**config.mk**
```make
export PLATFORM = asap7
export DESIGN_NAME = ahfp_cordic_collect
export DESIGN_NICKNAME = d
export VERILOG_FILES = /design/src/rtl/ahfp_cordic_collect.sv
export SDC_FILE = /design/constraint.sdc
export NUM_CORES = 1
export LEC_CHECK = 0
export ABC_AREA = 1
export BUFFER_PORTS_ARGS = -buffer_cell BUFx2_ASAP7_75t_R
export CAP_MARGIN = 30
export CORE_MARGIN = 2
export CORE_UTILIZATION = 41
export CORNER = WC
export CTS_CLUSTER_SIZE = 25
export DETAILED_ROUTE_END_ITERATION = 16
export GPL_ROUTABILITY_DRIVEN = 0
export GPL_TIMING_DRIVEN = 0
export HOLD_SLACK_MARGIN = 5.0
export SLEW_MARGIN = 20
export SYNTH_ARGS = -nofsm -noshare
export SYNTH_HDL_FRONTEND = slang
export SYNTH_SLANG_ARGS = --single-unit
```
**constraint.sdc**
```tcl
# times in ps, capacitances in fF
create_clock -name clk -period 385 [get_ports clk]
set_clock_uncertainty 15 [all_clocks]
set_input_delay 38.5 -clock clk [delete_from_list [all_inputs] [get_ports clk]]
set_output_delay 38.5 -clock clk [all_outputs]
set_load 1 [all_outputs]
```
**src/rtl/ahfp_cordic_collect.sv**
```systemverilog
// ahfp_cordic_collect: output collector for the free-running floating-point CORDIC rotator.
//
// The block tracks each launched sample through the rotator's fixed latency using a
// tag/valid delay line. When the sample emerges, the quadrant sign fix-up is applied
// to cos/sin and the result is queued in a small FIFO with a valid/ready output.
// Credit-based admission (in_ready) reserves a FIFO slot for every sample in flight,
// so a result leaving the rotator always finds room in the FIFO.
//
// Ports:
//   clk, rst_n              clock (rising edge), asynchronous active-low reset
//   in_valid / in_ready     launch handshake toward the rotator's upstream
//   in_negate, in_tag       per-sample quadrant flag and user tag
//   cordic_cos, cordic_sin  rotator outputs, valid LATENCY cycles after launch
//   out_valid / out_ready   result FIFO handshake
//   out_cos, out_sin        fixed-up results at the FIFO head
//   out_tag                 tag of the FIFO head entry

module ahfp_cordic_collect #(
  parameter int unsigned LATENCY = 12,
  parameter int unsigned DEPTH   = 4,
  parameter int unsigned TAG_W   = 4
) (
  input  logic             clk,
  input  logic             rst_n,
  input  logic             in_valid,
  output logic             in_ready,
  input  logic             in_negate,
  input  logic [TAG_W-1:0] in_tag,
  input  logic [31:0]      cordic_cos,
  input  logic [31:0]      cordic_sin,
  output logic             out_valid,
  input  logic             out_ready,
  output logic [31:0]      out_cos,
  output logic [31:0]      out_sin,
  output logic [TAG_W-1:0] out_tag
);

  localparam int unsigned PtrW = $clog2(DEPTH);
  localparam int unsigned CntW = $clog2(DEPTH + 1);

  logic launch;
  logic capture;
  logic pop;

  // Delay line mirroring the rotator pipeline
  logic [LATENCY-1:0] dl_valid_q;
  logic [LATENCY-1:0] dl_neg_q;
  logic [TAG_W-1:0]   dl_tag_q [LATENCY];

  // Result FIFO
  logic [31:0]      mem_cos_q [DEPTH];
  logic [31:0]      mem_sin_q [DEPTH];
  logic [TAG_W-1:0] mem_tag_q [DEPTH];
  logic [PtrW-1:0]  wr_ptr_q;
  logic [PtrW-1:0]  rd_ptr_q;
  logic [CntW-1:0]  count_q, count_d;
  logic [CntW-1:0]  inflight_q, inflight_d;
  logic [CntW:0]    credit_sum;

  logic [31:0] fix_cos;
  logic [31:0] fix_sin;

  // Zero/denormal flushes to +0; otherwise the sign flips when the angle was reduced by pi.
  function automatic logic [31:0] fixup(input logic [31:0] v, input logic neg);
    if (v[30:23] == 8'h00) begin
      return 32'h0000_0000;
    end
    return {v[31] ^ neg, v[30:0]};
  endfunction

  assign credit_sum = {1'b0, inflight_q} + {1'b0, count_q};
  assign in_ready   = credit_sum < (CntW + 1)'(DEPTH);
  assign launch     = in_valid & in_ready;
  assign capture    = dl_valid_q[LATENCY-1];
  assign out_valid  = (count_q != '0);
  assign pop        = out_valid & out_ready;

  assign fix_cos = fixup(cordic_cos, dl_neg_q[LATENCY-1]);
  assign fix_sin = fixup(cordic_sin, dl_neg_q[LATENCY-1]);

  assign out_cos = mem_cos_q[rd_ptr_q];
  assign out_sin = mem_sin_q[rd_ptr_q];
  assign out_tag = mem_tag_q[rd_ptr_q];

  always_ff @(posedge clk or negedge rst_n) begin
    if (!rst_n) begin
      dl_valid_q <= '0;
      dl_neg_q   <= '0;
      for (int i = 0; i < int'(LATENCY); i++) begin
        dl_tag_q[i] <= '0;
      end
    end else begin
      for (int i = int'(LATENCY) - 1; i > 0; i--) begin
        dl_valid_q[i] <= dl_valid_q[i-1];
        dl_neg_q[i]   <= dl_neg_q[i-1];
        dl_tag_q[i]   <= dl_tag_q[i-1];
      end
      dl_valid_q[0] <= launch;
      dl_neg_q[0]   <= in_negate;
      dl_tag_q[0]   <= in_tag;
    end
  end

  always_comb begin
    count_d = count_q;
    unique case ({capture, pop})
      2'b10:   count_d = count_q + CntW'(1);
      2'b01:   count_d = count_q - CntW'(1);
      default: count_d = count_q;
    endcase
  end

  always_comb begin
    inflight_d = inflight_q;
    unique case ({launch, capture})
      2'b10:   inflight_d = inflight_q + CntW'(1);
      2'b01:   inflight_d = inflight_q - CntW'(1);
      default: inflight_d = inflight_q;
    endcase
  end

  always_ff @(posedge clk or negedge rst_n) begin
    if (!rst_n) begin
      wr_ptr_q   <= '0;
      rd_ptr_q   <= '0;
      count_q    <= '0;
      inflight_q <= '0;
      for (int i = 0; i < int'(DEPTH); i++) begin
        mem_cos_q[i] <= '0;
        mem_sin_q[i] <= '0;
        mem_tag_q[i] <= '0;
      end
    end else begin
      count_q    <= count_d;
      inflight_q <= inflight_d;
      if (capture) begin
        mem_cos_q[wr_ptr_q] <= fix_cos;
        mem_sin_q[wr_ptr_q] <= fix_sin;
        mem_tag_q[wr_ptr_q] <= dl_tag_q[LATENCY-1];
        wr_ptr_q            <= wr_ptr_q + PtrW'(1);
      end
      if (pop) begin
        rd_ptr_q <= rd_ptr_q + PtrW'(1);
      end
    end
  end

  // Credit scheme invariants
  a_no_capture_when_full : assert property (@(posedge clk) disable iff (!rst_n)
    !(capture && (count_q == CntW'(DEPTH))));
  a_inflight_bounded : assert property (@(posedge clk) disable iff (!rst_n)
    inflight_q <= CntW'(DEPTH));

endmodule

```
Yosys cells after proc, flatten, opt, wreduce, memory -nomap -nowiden
Index checks and enable logic that the tools add are counted.
- add/sub/neg operators: 7
- magnitude comparators: 4
- eq/ne operators: 4
- multiplexer cells: 24
- bitwise gates (word level): 6
- reductions and logical operators: 6
- operators with widths (operator ; number):
    2-to-1 mux 32 bit ; 9
    bitwise mux 128 bit ; 2
    binary-select mux 32 bit (select 2 bit) ; 2
    demux 32 bit (select 2 bit) ; 1
    bitwise mux 16 bit ; 1
    logical NOT 8 bit ; 2
    2-to-1 mux 4 bit ; 3
    one-hot mux 3 bit (2 select lines) ; 2
    binary-select mux 4 bit (select 2 bit) ; 1
    demux 4 bit (select 2 bit) ; 1
    adder 3 x 1 -> 3 bit, second input constant ; 2
    >= comparator 3 bit, second input constant ; 2
    inverter 2 -> 3 bit ; 2
    subtractor 3 x 1 -> 3 bit, second input constant ; 2
    adder 2 x 1 -> 2 bit, second input constant ; 2
    adder 3 x 3 -> 4 bit ; 1
    == test 2 x 1 -> 1 bit, second input constant ; 2
    == test 2 bit, second input constant ; 2
    < comparator 4 x 3 -> 1 bit, second input constant ; 1
    nonzero test 2 bit ; 2
    < comparator 3 x 1 -> 1 bit, second input constant ; 1
    nonzero test 3 bit ; 1
    AND 1 bit ; 2
    2-to-1 mux 1 bit ; 2
    2 further kinds ; 3
- register bits after elaboration: 354
- input bits: 73
- output and inout bits: 70

Logic depth before layout (Yosys ltp)
Gate-level depths: netlist of the first run.
- depth after elaboration: 6
- mapped depth: 7

Worst setup path after synthesis of the first run
Ideal clock, no wire load.
- path kind: register to register
- start point: register count_q[1]
- end point: register count_q[2]
- arrival time: 329.5 ps
- required time: 335.7 ps
- setup slack: 6.2 ps
- stages on the path, launching flop included: 8
- path buffers: 1
- clock period less this slack: 378.8 ps
- path through: DFFASRHQNx1 > NAND2x1 > OA21x2 > BUFx6f > NOR2x1 > NAND2x1 > NAND2x1 > XOR2x2
- longest elaborated chain between the ends: 4
- elaborated cells on any way between the ends: 8
- ends and longest elaborated chain (what ; line ; RTL):
    start: declaration ; 56 ; logic [CntW-1:0] count_q, count_d;
    start signal: assignment ; 134 ; count_q <= count_d;
    nonzero test 3 bit ; 75 ; assign out_valid = (count_q != '0);
    AND 1 bit ; 76 ; assign pop = out_valid & out_ready;
    == test 2 x 1 -> 1 bit / == test 2 bit (equally long branches) ; 106 ; unique case ({capture, pop})
    one-hot mux 3 bit (2 select lines) / nonzero test 2 bit (equally long branches) ; -- ;
Parallel ways exist; a longest one is shown, timed or not.
A chain may end at the register's enable or synchronous reset.

Final worst setup path of the first run
- start point: register rd_ptr_q[1]
- end point: output out_cos[18]
- longest elaborated chain between the ends: 4
- ends and longest elaborated chain (what ; line ; RTL):
    start: declaration ; 55 ; logic [PtrW-1:0] rd_ptr_q;
    start signal: assignment ; 143 ; rd_ptr_q <= rd_ptr_q + PtrW'(1);
    inverter 2 -> 3 bit (not written as such) ; 81 ; assign out_cos = mem_cos_q[rd_ptr_q];
    binary-select mux 32 bit (select 2 bit) ; 81 ;
    2-to-1 mux 32 bit (not written as such) (2 in a row) ; 81 ;
    end: declaration ; 33 ; output logic [31:0] out_cos,
No other way between the ends. The select of a mux whose other input is x is not followed.

==> results.py, run 1 <==
metrics = {
    "route": {
        "num_vias": 18100,
        "ant_nets": 0,
        "drt-pass1-iter-count": 6,
        "routed_wl_um": 6450,
        "drtIter0Drc": 430,
        "wire_per_inst_um": 2.48,
        "drc_errors": 0,
        "avgViaCountPerCell": 6.97,
    },
    "clock_tree": {
        "clockBufferDepth": 3,
        "cts_made_buffers": 22,
        "clk_latency_ps": 132,
        "tritoncts": "done",
        "root_buffer": "BUFx8",
        "clk_pin_slew_ps": 23,
        "cts_sinks": 354,
        "ctsHtreeMaxLevel": 1,
    },
    "sta": {
        "period_share_pct": 137,
        "slew_violations": 0,
        "holdWs_ps": 8.57,
        "rsz0062_at_grt": "true",
        "final.setup.worst_slack_ps": -144,
        "max_clock_freq_mhz": 1890,
        "hold_viol_final": 0,
        "fin_crit_ps": 529,
        "worst_pin_slew_ps": 199,
        "relSlewSlack_pct": 37.8,
        "finalSetupViolations": 219,
    },
    "grt": {
        "grt_usage_pct": 8.94,
        "grt_pass1_wl_um": 9240,
        "overflow": 0,
        "grt_max_degree": 62,
        "grt_pass1_vias": 16000,
    },
    "floorplan": {
        "start_util_pct": 41.7,
        "die_x_um": 28.3,
        "ios": 143,
        "core_region_area_um2": 583,
        "dieArea_um2": 804,
        "die_h_um": 28.3,
        "rows": 89,
    },
    "synthesis": {
        "synth-seq-cells": 354,
        "synth_area_per_cell_um2": 0.157,
        "synthCells": 1545,
        "synth_area_um2": 243,
        "ys_seq_area_share_pct": 55.2,
        "ys_warn_count": 1,
        "ys_types": 26,
    },
    "worst_setup_path": {
        "path_buf_inv": 4,
        "critPathLaunchType": "flip-flop",
        "criticalPathCategory": "flip-flop to output pin",
        "crit_fanout": 12,
        "crit_family": "buffers and inverters",
        "rrSetupSlack_ps": -24,
        "cp_cell_sequence": "BUFx6f > BUFx12f > BUFx12f > AO21x1 > AO21x1 > NAND2x1 > BUFx3",
        "required_ps": 332,
        "critPathSlowestCell": "DFFASRHQNx1",
        "endpoint_kind": "output pin",
        "slowest_delay_ps": 93,
        "cp_data_arrival_time_ps": 475,
    },
    "flow_run": {
        "max-cap-violations": 0,
    },
    "status": {
        "status": "complete, but fails checks",
        "violations": "setup timing",
    },
    "place": {
        "port_buffers": 142,
        "dpl.hpwl_um": 3950,
        "preCtsSetupSlack_ps": -113,
    },
    "layout": {
        "final_nets": 2482,
        "layout_commonest_cell": "AO21x1",
        "drive_above_1_share_pct": 37.5,
        "antenna_cells": 0,
        "layout_common_cells": "AO21x1 (392), BUFx2 (359), DFFASRHQNx1 (354), TIEHIx1 (354), NOR2x1 (227)",
        "syn_to_final_growth_pct": 36.6,
    },
    "hold_path": {
        "hold_class": "primary input to flip-flop",
    },
    "power": {
        "p_leak_nw": 4110,
        "power_density_mw_per_mm2": 13700,
        "ir_worst_vdd_uv": 4450,
    },
}
-- per-stage QoR --
| stage | std cells | utilization (%) | setup TNS (ps) | area (µm²) | total power, mW |
|---|---|---|---|---|---|
| 2_1_floorplan | 1898 | - | 0 | 259 | 2.99 |
| 3_3_place_gp | 2218 | 47.0 | -292148 | 274 | 3.45 |
| 3_5_place_dp | 2225 | 47.6 | -8169 | 277 | 3.46 |
| 4_1_cts | 2535 | 53.7 | -9443 | 313 | 4.38 |
| 5_1_grt | 2603 | 57.0 | -13910 | 332 | 4.70 |
| 6_report | 2603 | 57.0 | -10973 | 332 | 4.54 |
-- final timing paths --
check / cells past startpoint / start / to
worst min register to register: 1 / dl_tag_q[6] / dl_tag_q[2]
worst min-delay path: 5 / cordic_sin[6] / mem_sin_q[38]
worst max register to register: 8 / dl_valid_q[11] / mem_sin_q[42]
worst max-delay path: 7 / rd_ptr_q[1] / out_cos[18]
max in group asynchronous: 8 / rst_n / mem_cos_q[11]
min in group asynchronous: 5 / rst_n / mem_sin_q[82]
-- final cells by class --
type,instances,area (µm²)
tap,178,5.19
inverter,92,4.29
sequential,354,134
fill,3022,251
multi-input combinational,988,94.2
clock inverter,7,0.831
timing repair buffer,492,49.2
clock buffer,33,8.37
buffer,104,20.1
timing repair inverter,1,0.0583
tie,354,15.5
-- power breakdown --
| part | switching (mW) | total, mW | internal, mW |
|---|---|---|---|
| logic | 0.988 | 2.35 | 1.36 |
| registers | 0.249 | 1.53 | 1.28 |
| clock network | 0.307 | 0.668 | 0.361 |
| total | 1.54 | 4.54 | 3.00 |
-- state kept, by name (all words and copies together), names as in the netlist --
signal      count
mem_cos_q     128
mem_sin_q     128
dl_tag_q       48
mem_tag_q      16
dl_neg_q       12
dl_valid_q     12
count_q         3
inflight_q      3
rd_ptr_q        2
wr_ptr_q        2
-- what timing repair did --
action	CTS	global route
gates cloned	9	39
setup buffers	29	29
endpoints found under the hold margin	376	14
hold buffers	234	7
setup endpoints to repair	334	299
pin swaps	17	114
resized for setup	209	224
-- routing by layer --
metal  track usage (%)  wire (µm)  vias up
M5                1.18        145        2
M7                   0          0        -
M4                2.21        668      126
M6                   0          2        0
M3                18.4       3220     1122
M1                   -          -     6435
M2                21.9       2420    10400
-- cell families (layout without fill, tap and decap cells) --
group | Yosys count | count (layout) | share of synthesized area, %
compound gates | 603 | 603 | 23.0
xor+xnor | 12 | 12 | 0.798
buf+inv | 204 | 729 | 7.43
flops | 354 | 354 | 55.2
other cells | 1 | 354 | 0.0180
simple gates | 371 | 373 | 13.5
-- Yosys cell counts, drive strengths merged --
library cell,count,area [µm²]
AND3,2,0.175
AND2,3,0.379
AOI22,1,0.146
TIEHI,1,0.0437
OAI21,9,1.05
NOR2,271,23.8
AOI21,1,0.117
XNOR2,2,0.321
AO21,539,49.3
INV,92,4.13
OA21,53,5.41
DFFASRHQN,354,134
OR4,5,0.510
NAND3,2,0.321
NAND2,86,7.52
XOR2,10,1.62
BUF,112,13.9
OR2,2,0.175
-- worst reg2reg max path, stage delays in order, from the launching register on --
cell	delay [ps]
DFFASRHQNx1	94
BUFx12	50
INVx8	14
BUFx6f	21
AND3x4	44
BUFx12f	36
BUFx12f	37
BUFx12f	31
AO21x2	29
No activity file was read; power rests on OpenSTA's default activity.
==> inputs of run 2 (changes only) <==
Settings changed: CORE_MARGIN 2 to default, REMOVE_ABC_BUFFERS from default to 1.
==> run 2 against run 1 <==
Via count increased by 0.99%. Flip-flop and latch count did not move. First-iteration DRC count down 16%. The flow still finishes with violations (setup timing). Fmax down 10%.
==> results.py, run 2 (synthesized netlist as in run 1, its figures left out) <==
metrics = {
    "floorplan": {
        "die_x_um": 26.3,
        "rows": 89,
        "dieArea_um2": 694,
        "start_util_pct": 41.6,
        "core_region_area_um2": 584,
        "ios": 143,
        "die_h_um": 26.3,
    },
    "clock_tree": {
        "root_buffer": "BUFx8",
        "ctsHtreeMaxLevel": 1,
        "clk_pin_slew_ps": 23,
        "clk_latency_ps": 133,
        "cts_sinks": 354,
        "clockBufferDepth": 3,
        "cts_made_buffers": 22,
        "tritoncts": "done",
    },
    "worst_setup_path": {
        "rr_startpoint": "dl_valid_q[11]",
        "critPathLaunchType": "flip-flop",
        "cp_data_arrival_time_ps": 536,
        "slowest_delay_ps": 104,
        "r2r_cells": 13,
        "crit_top_cell": "BUFx12f",
        "cp_cell_sequence": "BUFx3 > BUFx6f > BUFx12f > BUFx12f > BUFx12f > BUFx12f > AO21x1 > AO21x1 > NAND2x1 > BUFx3",
        "r2r-end": "mem_sin_q[40]",
        "criticalPathCategory": "flip-flop to output pin",
        "crit_fanout": 8,
        "required_ps": 332,
        "rrSetupSlack_ps": -89,
        "crit_path_start": "rd_ptr_q[1]",
        "critPathSlowestCell": "DFFASRHQNx1",
        "endpoint_kind": "output pin",
    },
    "power": {
        "internal-power_mw": 3.30,
        "power_density_mw_per_mm2": 13900,
        "clkPwrFrac_pct": 14.1,
        "switching_share_pct": 33.4,
        "ir_worst_vdd_uv": 4710,
        "combinationalPowerShare_pct": 54.1,
        "power_frac_seq_pct": 31.9,
        "p_sw_mw": 1.66,
        "p_leak_nw": 4880,
    },
    "layout": {
        "antenna_cells": 0,
        "multiInputGateArea_um2": 102,
        "fill_cells": 2734,
        "design_area_um2": 358,
        "syn_to_final_growth_pct": 47.3,
        "layout_commonest_cell": "AO21x1",
        "regArea_um2": 134,
        "drive_above_1_share_pct": 44.9,
        "reg_top3": "mem_cos_q x128, mem_sin_q x128, dl_tag_q x48",
        "instances_no_fill": 2686,
        "final_nets": 2565,
        "layout_common_cells": "AO21x1 (392), BUFx2 (375), DFFASRHQNx1 (354), TIEHIx1 (354), NOR2x2 (172)",
    },
    "place": {
        "dpl.cell_count": 2214,
        "port_buffers": 142,
        "placed_cell_area_um2": 278,
        "dpl.hpwl_um": 3400,
    },
    "route": {
        "drc_errors": 0,
        "routed_wl_um": 6260,
        "wire_per_inst_um": 2.33,
        "drt-pass1-iter-count": 4,
        "num_vias": 18300,
        "avgViaCountPerCell": 6.82,
        "ant_nets": 0,
        "drtIter0Drc": 363,
    },
    "status": {
        "violations": "setup timing",
        "status": "complete, but fails checks",
    },
    "hold_path": {
        "min_to": "mem_sin_q[27]",
        "hold_depth": 5,
        "worstHoldStart": "cordic_sin[27]",
        "hold_class": "primary input to flip-flop",
    },
    "grt": {
        "grt_pass1_wl_um": 9480,
        "grt_max_degree": 61,
        "overflow": 0,
        "grt_usage_pct": 10.6,
        "grt_pass1_vias": 17000,
    },
    "sta": {
        "finalSetupViolations": 337,
        "slew_violations": 0,
        "period_share_pct": 153,
        "rsz0062_at_grt": "true",
        "relSlewSlack_pct": 61.5,
        "final.setup.worst_slack_ps": -205,
        "fin_crit_ps": 590,
        "hold_viol_final": 0,
        "worst_pin_slew_ps": 123,
        "max_clock_freq_mhz": 1700,
    },
    "flow_run": {
        "max-cap-violations": 0,
    },
}
## run 2: critical path: cells and delay by family (launching register included)
| kind | cells | cell delay (ps) |
|---|---|---|
| AO/OA/AOI/OAI | 2 | 67 |
| AND/OR/NAND/NOR | 1 | 20 |
| buffers and inverters | 7 | 205 |
| flip-flops | 1 | 104 |
## run 2: worst max-delay path by stage
stage | end | cells after the start
after floorplan | out_sin[31] | 4
after global placement | out_sin[9] | 5
after detailed placement | mem_sin_q[122] | 11
after CTS | out_sin[27] | 10
after global routing | out_sin[6] | 10
final | out_sin[6] | 10
## run 2: layout make-up
type | count | share of cell area [%]
clock inverters | 5 | 0.159
tie cells | 354 | 4.32
inverters | 92 | 1.24
well taps | 178 | 1.45
repair inverters | 2 | 0.0529
repair buffers | 680 | 24.4
flip-flops and latches | 354 | 37.5
multi-input cells | 986 | 28.4
clock buffers | 35 | 2.52
## run 2: what timing repair did
action,CTS,global route
pin swaps,93,58
endpoints found under the setup margin,345,335
gates resized for setup,518,215
setup buffers,117,42
hold endpoints to repair,405,22
hold buffers,239,11
cloned,44,4
## run 2: power by group through the flow
stage	clock network [mW]	logic (mW)	registers [mW]
floorplan	0	1.32	1.54
global placement	0	1.40	1.57
detailed placement	0	1.94	1.54
CTS	0.707	2.56	1.55
global route	0.732	2.79	1.60
finish	0.698	2.68	1.58
## run 2: metal layers
layer	vias up	track usage [%]	routed length [µm]
M2	10500	24.3	2210
M7	-	0	0
M6	0	0	0
M4	122	1.64	528
M5	0	1.92	172
M3	1108	23.3	3340
M1	6599	-	-
## run 2: metrics by stage
step | total power [mW] | setup TNS, ps | setup WS [ps] | utilization [%] | hold slack, ps
final | 4.96 | -26324 | -205 | 61.3 | 8.64
after floorplan | 2.86 | -195940 | -1136 | - | -4.75
after CTS | 4.81 | -18603 | -205 | 59.2 | 5.11
after global placement | 2.97 | -589775 | -1997 | 44.6 | 30.4
after detailed placement | 3.47 | -34772 | -262 | 47.6 | 30.5
after global routing | 5.12 | -29239 | -218 | 61.3 | 5.17
